--- src/rtl/int8_fp16_stream_ctrl_if.sv ---
// Valid/ready stream bundle shared by the int8 input side and the fp16 output side.
// The master drives valid/data and the slave drives ready.
interface int8_fp16_stream_ctrl_if #(
    parameter int W = 32
);
    logic         valid;
    logic         ready;
    logic [W-1:0] data;

    modport master (output valid, output data, input ready);
    modport slave  (input valid, input data, output ready);
endinterface

--- src/rtl/int8_fp16_stream_ctrl.sv ---
// Streams packed int8 words through one shared int8->fp16 converter, one lane per
// cycle, and repacks the results as fp16 pairs on a valid/ready output.

// Exact int8 -> fp16: sign-magnitude, exponent bias 15, every code representable.
module int8tofp16 (
    input  logic [7:0]  a,
    output logic [15:0] y
);
    logic       sign;
    logic [7:0] mag;
    logic [2:0] msb;
    logic [9:0] mant;

    always_comb begin
        sign = a[7];
        mag  = sign ? (8'd0 - a) : a;
        msb  = 3'd0;
        for (int i = 0; i < 8; i++) begin
            if (mag[i]) msb = 3'(i);
        end
        // Aligning the leading one to bit 10 leaves the fraction in [9:0].
        mant = 10'({mag, 10'b0} >> msb);
        if (mag == 8'd0) y = 16'h0000;
        else             y = {sign, 5'd15 + {2'b00, msb}, mant};
    end
endmodule

module int8_fp16_stream_ctrl #(
    parameter int LEN_W = 16
) (
    input  logic             clk,
    input  logic             rst,
    input  logic             start,
    input  logic [LEN_W-1:0] len,
    output logic             busy,
    output logic             done,
    output logic [LEN_W-1:0] beats_left,
    int8_fp16_stream_ctrl_if.slave  s,
    int8_fp16_stream_ctrl_if.master m
);
    typedef enum logic [1:0] {IDLE, LOAD, CONV, DRAIN} state_t;

    state_t           state_reg,      state_next;
    logic [1:0]       lane_reg,       lane_next;
    logic [31:0]      in_buf_reg,     in_buf_next;
    logic [31:0]      out_pair_reg,   out_pair_next;
    logic             out_full_reg,   out_full_next;
    logic [LEN_W-1:0] beats_left_reg, beats_left_next;
    logic             done_reg,       done_next;

    logic [7:0]  lane_byte [4];
    logic [7:0]  conv_in;
    logic [15:0] conv_out;
    logic        adv;
    logic        take;

    genvar gi;
    generate
        for (gi = 0; gi < 4; gi++) begin : g_lane
            assign lane_byte[gi] = in_buf_reg[8*gi +: 8];
        end
    endgenerate

    assign conv_in = lane_byte[lane_reg];

    int8tofp16 u_conv (
        .a (conv_in),
        .y (conv_out)
    );

    // A pending pair blocks the converter unless the sink takes it this cycle.
    assign take = out_full_reg & m.ready;
    assign adv  = ~out_full_reg | m.ready;

    always_comb begin
        state_next      = state_reg;
        lane_next       = lane_reg;
        in_buf_next     = in_buf_reg;
        out_pair_next   = out_pair_reg;
        out_full_next   = out_full_reg;
        beats_left_next = beats_left_reg;
        done_next       = 1'b0;

        if (take) out_full_next = 1'b0;

        unique case (state_reg)
            IDLE: begin
                if (start) begin
                    if (len != '0) begin
                        beats_left_next = len;
                        state_next      = LOAD;
                    end else begin
                        done_next = 1'b1;
                    end
                end
            end
            LOAD: begin
                if (s.valid) begin
                    in_buf_next = s.data;
                    lane_next   = 2'd0;
                    state_next  = CONV;
                end
            end
            CONV: begin
                if (adv) begin
                    if (lane_reg[0]) out_pair_next[31:16] = conv_out;
                    else             out_pair_next[15:0]  = conv_out;
                    lane_next = lane_reg + 2'd1;
                    // A completed pair re-arms the output even if the old one leaves now.
                    if (lane_reg[0]) out_full_next = 1'b1;
                    if (lane_reg == 2'd3) begin
                        beats_left_next = beats_left_reg - {{(LEN_W-1){1'b0}}, 1'b1};
                        state_next = (beats_left_reg == {{(LEN_W-1){1'b0}}, 1'b1}) ? DRAIN : LOAD;
                    end
                end
            end
            DRAIN: begin
                if (!out_full_reg || m.ready) begin
                    state_next = IDLE;
                    done_next  = 1'b1;
                end
            end
            default: state_next = IDLE;
        endcase
    end

    always_ff @(posedge clk) begin
        if (rst) begin
            state_reg      <= IDLE;
            lane_reg       <= 2'd0;
            in_buf_reg     <= 32'd0;
            out_pair_reg   <= 32'd0;
            out_full_reg   <= 1'b0;
            beats_left_reg <= '0;
            done_reg       <= 1'b0;
        end else begin
            state_reg      <= state_next;
            lane_reg       <= lane_next;
            in_buf_reg     <= in_buf_next;
            out_pair_reg   <= out_pair_next;
            out_full_reg   <= out_full_next;
            beats_left_reg <= beats_left_next;
            done_reg       <= done_next;
        end
    end

    assign busy       = (state_reg != IDLE);
    assign done       = done_reg;
    assign beats_left = beats_left_reg;
    assign s.ready    = (state_reg == LOAD);
    assign m.valid    = out_full_reg;
    assign m.data     = out_pair_reg;
endmodule

--- src/flat_wrapper.sv ---
// flat-port wrapper written by rule: the top's interface ports become plain ports
module int8_fp16_stream_ctrl_flat 
#(
    parameter int LEN_W = 16
)
  (clk, rst, start, len, busy, done, beats_left, s_valid, s_data, s_ready, m_valid, m_data, m_ready);
  int8_fp16_stream_ctrl_if #(.W(32)) s_i ();
  int8_fp16_stream_ctrl_if #(.W(32)) m_i ();
  input  logic clk;
  input  logic rst;
  input  logic start;
  input  logic [LEN_W-1:0] len;
  output logic busy;
  output logic done;
  output logic [LEN_W-1:0] beats_left;
  input wire logic [$bits(s_i.valid)-1:0] s_valid;
  input wire logic [$bits(s_i.data)-1:0] s_data;
  output wire logic [$bits(s_i.ready)-1:0] s_ready;
  output wire logic [$bits(m_i.valid)-1:0] m_valid;
  output wire logic [$bits(m_i.data)-1:0] m_data;
  input wire logic [$bits(m_i.ready)-1:0] m_ready;
  assign s_i.valid = s_valid;
  assign s_i.data = s_data;
  assign s_ready = s_i.ready;
  assign m_valid = m_i.valid;
  assign m_data = m_i.data;
  assign m_i.ready = m_ready;
  int8_fp16_stream_ctrl #(.LEN_W(LEN_W)) u_core (.clk(clk), .rst(rst), .start(start), .len(len), .busy(busy), .done(done), .beats_left(beats_left), .s(s_i), .m(m_i));
endmodule
--- config.mk ---
export PLATFORM = ihp-sg13g2
export DESIGN_NAME = int8_fp16_stream_ctrl_flat
export DESIGN_NICKNAME = d
export VERILOG_FILES = /design/src/rtl/int8_fp16_stream_ctrl_if.sv /design/src/rtl/int8_fp16_stream_ctrl.sv /design/src/flat_wrapper.sv
export SDC_FILE = /design/constraint.sdc
export NUM_CORES = 1
export LEC_CHECK = 0
export BUFFER_PORTS_ARGS = -buffer_cell sg13g2_buf_2
export CAP_MARGIN = 10
export CORE_MARGIN = 24
export CORE_UTILIZATION = 56
export DETAILED_ROUTE_END_ITERATION = 16
export PLACE_DENSITY = 0.82
export SYNTH_ARGS = -nofsm -noshare
export SYNTH_HDL_FRONTEND = slang
export SYNTH_SLANG_ARGS = --single-unit
--- constraint.sdc ---
create_clock -name clk -period 3 [get_ports clk]
set_clock_uncertainty 0.2 [all_clocks]
set_input_delay 0.75 -clock clk [delete_from_list [all_inputs] [get_ports clk]]
set_output_delay 0.75 -clock clk [all_outputs]
set_load 0.03 [all_outputs]
==> flow_summary.yaml <==
outcome:
  status: "complete, but fails checks"
  violations: "max-fanout violations"
logic_synthesis:
  yosysWarnings: 1
  syn_area_per_cell_sq_um: 14.96
  synthFlopType: "dfrbpq_1"
  synth_area_sq_um: 8555
  ys_types: 35
  ys_ff_latch: 78
  syn_inst: 572
  synth_seq_area_share_pct: 44.67
timing:
  drv_fanout: 1
  fin_crit_ns: 2.596
  fmax_mhz: 385.2
  setup_tns_ns: 0
  period_share_pct: 86.54
  final_hold_viol_count: 0
  setup_viol: 0
  maxSlewViolCount: 0
  rsz0062_at_grt: "false"
  worst_pin_slew_ns: 0.4492
  maxSlewHeadroom_pct: 82.09
place:
  numPortBuffers: 96
  place_inst: 744
  place.gp.congestion: 0.4988
  dp_hpwl_um: 15750
global_routing:
  gr-total-overflow: 0
  grt_usage_pct: 8.834
  grt_max_degree: 17
  grt_first_pass_wirelength_um: 30000
  grt_pass1_vias: 4536
  antenna_found_initial: 0
critical_path:
  crit_family: "simple AND/OR/NAND/NOR gates"
  critPathKind: "reg2reg"
  reg2reg_from: "u_core.lane_reg[0]$_SDFFE_PP0P_"
  crit_buf_inv: 2
  slowest_delay_ns: 0.35
  worst_setup_path_end_kind: "flop"
  reg2reg_depth: 10
  crit_arrival_ns: 2.60
  crit_slowest_cell: "mux4_1"
  crit_required_ns: 3.00
  startpoint_type: "flop"
  cp_cell_sequence: "buf_2, mux4_1, buf_1, or4_1, nor3_1, nor4_1, nor2_1, mux2_1, mux2_1, a21oi_1"
  crit_fanout: 8
  reg2reg_slack_ns: 0.40
  r2r-end: "u_core.m.data[23]$_SDFFE_PP0P_"
  cp_common_cell: "mux2_1"
  path_depth: 10
clock_tree:
  clk_path_buf_depth: 2
  tritoncts: "built"
  cts_setup_buffers: 0
  cts_num_sinks: 78
  numCtsBuffers: 17
  cts-resized-gates: 0
  htreeDepth: 4
  clk_latency_ns: 0.33
  clk_pin_slew_ns: 0.03
  holdBufCountCts: 0
  cts-root-buf: "buf_4"
power:
  p_per_area_nw_per_um2: 273.0
  p_switching_w: 0.0006777
  p_seq_share_pct: 55.4
  p_leak_nw: 337.4
  power_w: 0.002816
  internal_power_w: 0.002138
  swShare_pct: 24.07
  combPwrFrac_pct: 20.6
  pwr-share-clk_pct: 24.0
  ir_drop_uv: 4394
die:
  fp.coreArea_sq_um: 14920
  initial_core_util_pct: 57.33
  std_cell_rows: 32
  die_h_um: 171.6
  die_w_um: 171.6
  io_pins: 105
  die_area_sq_um: 29450
  n_tap_cell: 0
cells_and_area:
  nFillCells: 750
  largest_register_ffs: 32
  final_cell_mix: "buf_2, nand2_1, dfrbpq_1, tiehi, a21oi_1"
  syn_to_final_growth_pct: 20.57
  layout.cells.non_filler: 763
  nets: 816
  finish.utilization_pct: 69.13
  final_common_cell: "buf_2"
  antenna_cells: 0
  drive_gt1_share_pct: 15.73
detailed_routing:
  first_pass_iters: 4
  drc_errors: 0
  wl_um: 19130
  drt_iter0_drc: 374
  ant_nets: 0
  post_drt_via_cell_ratio: 6.000
  routedWlPerCell_um: 25.07
  vias: 4578
worst_hold_path:
  worstHoldEndpoint: "u_core.m.data[15]$_SDFFE_PP0P_"
  hp-class: "reg2reg"
  min_path_cells: 2
  hold_start: "u_core.m.data[15]$_SDFFE_PP0P_"
run:
  max_cap_viol_count: 0
[synthesized netlist by cell type (2+ instances only)]
| cell | number | area [sq um] |
|---|---|---|
| nand2_1 | 98 | 711.2 |
| dfrbpq_1 | 78 | 3821 |
| a21oi_1 | 59 | 535.2 |
| nor2_1 | 54 | 391.9 |
| buf_1 | 52 | 377.4 |
| o21ai_1 | 52 | 471.7 |
| nor3_1 | 19 | 172.4 |
| inv_1 | 17 | 92.53 |
| a22oi_1 | 16 | 173.6 |
| nand3_1 | 14 | 127.0 |
| mux2_1 | 11 | 199.6 |
| a221oi_1 | 10 | 145.2 |
| or2_1 | 10 | 90.72 |
| a21o_1 | 9 | 114.3 |
| mux4_1 | 9 | 342.9 |
| nand2b_1 | 9 | 81.65 |
| nor2b_1 | 8 | 72.58 |
| nor4_1 | 8 | 87.09 |
| and2_1 | 7 | 63.50 |
| xnor2_1 | 7 | 101.6 |
| nand4_1 | 4 | 43.55 |
| nor4_2 | 3 | 65.32 |
| or4_1 | 3 | 43.55 |
| and3_1 | 2 | 25.40 |
| buf_4 | 2 | 29.03 |
| or3_1 | 2 | 25.40 |
[kinds of logic after synthesis]
| family | synth area share, % |
|---|---|
| multiplexers | 6.342 |
| buffers and inverters | 6.745 |
| other | 0.1697 |
| AO/OA/AOI/OAI | 17.00 |
| AND/OR/NAND/NOR | 23.71 |
| flip-flops | 44.67 |
| XOR/XNOR | 1.357 |
[worst max-delay path by stage]
stage,startpoint,to
floorplan,u_core.lane_reg[0]$_SDFFE_PP0P_,u_core.m.data[12]$_SDFFE_PP0P_
global placement,u_core.lane_reg[0]$_SDFFE_PP0P_,u_core.m.data[8]$_SDFFE_PP0P_
detailed placement,u_core.lane_reg[0]$_SDFFE_PP0P_,u_core.m.data[23]$_SDFFE_PP0P_
CTS,u_core.lane_reg[0]$_SDFFE_PP0P_,u_core.m.data[23]$_SDFFE_PP0P_
global route,u_core.lane_reg[0]$_SDFFE_PP0P_,u_core.m.data[11]$_SDFFE_PP0P_
finish,u_core.lane_reg[0]$_SDFFE_PP0P_,u_core.m.data[23]$_SDFFE_PP0P_
[metal layers]
metal / routed length (um) / track usage (%) / part of all wire (%)
Metal5: 18 / 0 / 0.094
Metal4: 899 / 0.1080 / 4.7
Metal3: 7855 / 12.79 / 41
Metal2: 10350 / 23.70 / 54
[stage by stage]
stage / cell area (sq um) / hold WS, ns / setup WS, ns
after detailed placement: 9912 / 0.09175 / 0.4425
after global routing: 10310 / 0.1171 / 0.2113
after CTS: 10310 / 0.1008 / 0.4265
after global placement: 9912 / 0.08631 / 0.5692
final: 10310 / 0.1035 / 0.4038
after floorplan: 9165 / 0.07725 / 0.9014
[layout make-up]
type | count | area [sq um] | share of cell area, %
Multi-Input combinational cell | 418 | 4142 | 40.16
Sequential cell | 78 | 3821 | 37.04
Timing Repair Buffer | 145 | 1232 | 11.94
Tie cell | 86 | 624.2 | 6.051
Clock buffer | 17 | 391.9 | 3.799
Inverter | 17 | 92.53 | 0.8971
Clock inverter | 2 | 10.89 | 0.1055
[power by group through the flow]
stage | combinational (W) | clock [W] | sequential, W
after floorplan | 0.000381 | 0 | 0.00160
after global placement | 0.000551 | 0 | 0.00157
after detailed placement | 0.000571 | 0 | 0.00157
after CTS | 0.000573 | 0.000687 | 0.00156
after global routing | 0.000635 | 0.000731 | 0.00157
final | 0.000580 | 0.000677 | 0.00156
[worst register-to-register path, stage by stage (launching register included)]
cell,delay (ns)
dfrbpq_1,0.23
buf_2,0.24
mux4_1,0.35
buf_1,0.15
or4_1,0.27
nor3_1,0.13
nor4_1,0.10
nor2_1,0.35
mux2_1,0.25
mux2_1,0.13
a21oi_1,0.08
Note: power is estimated with default switching activity, not from simulation.
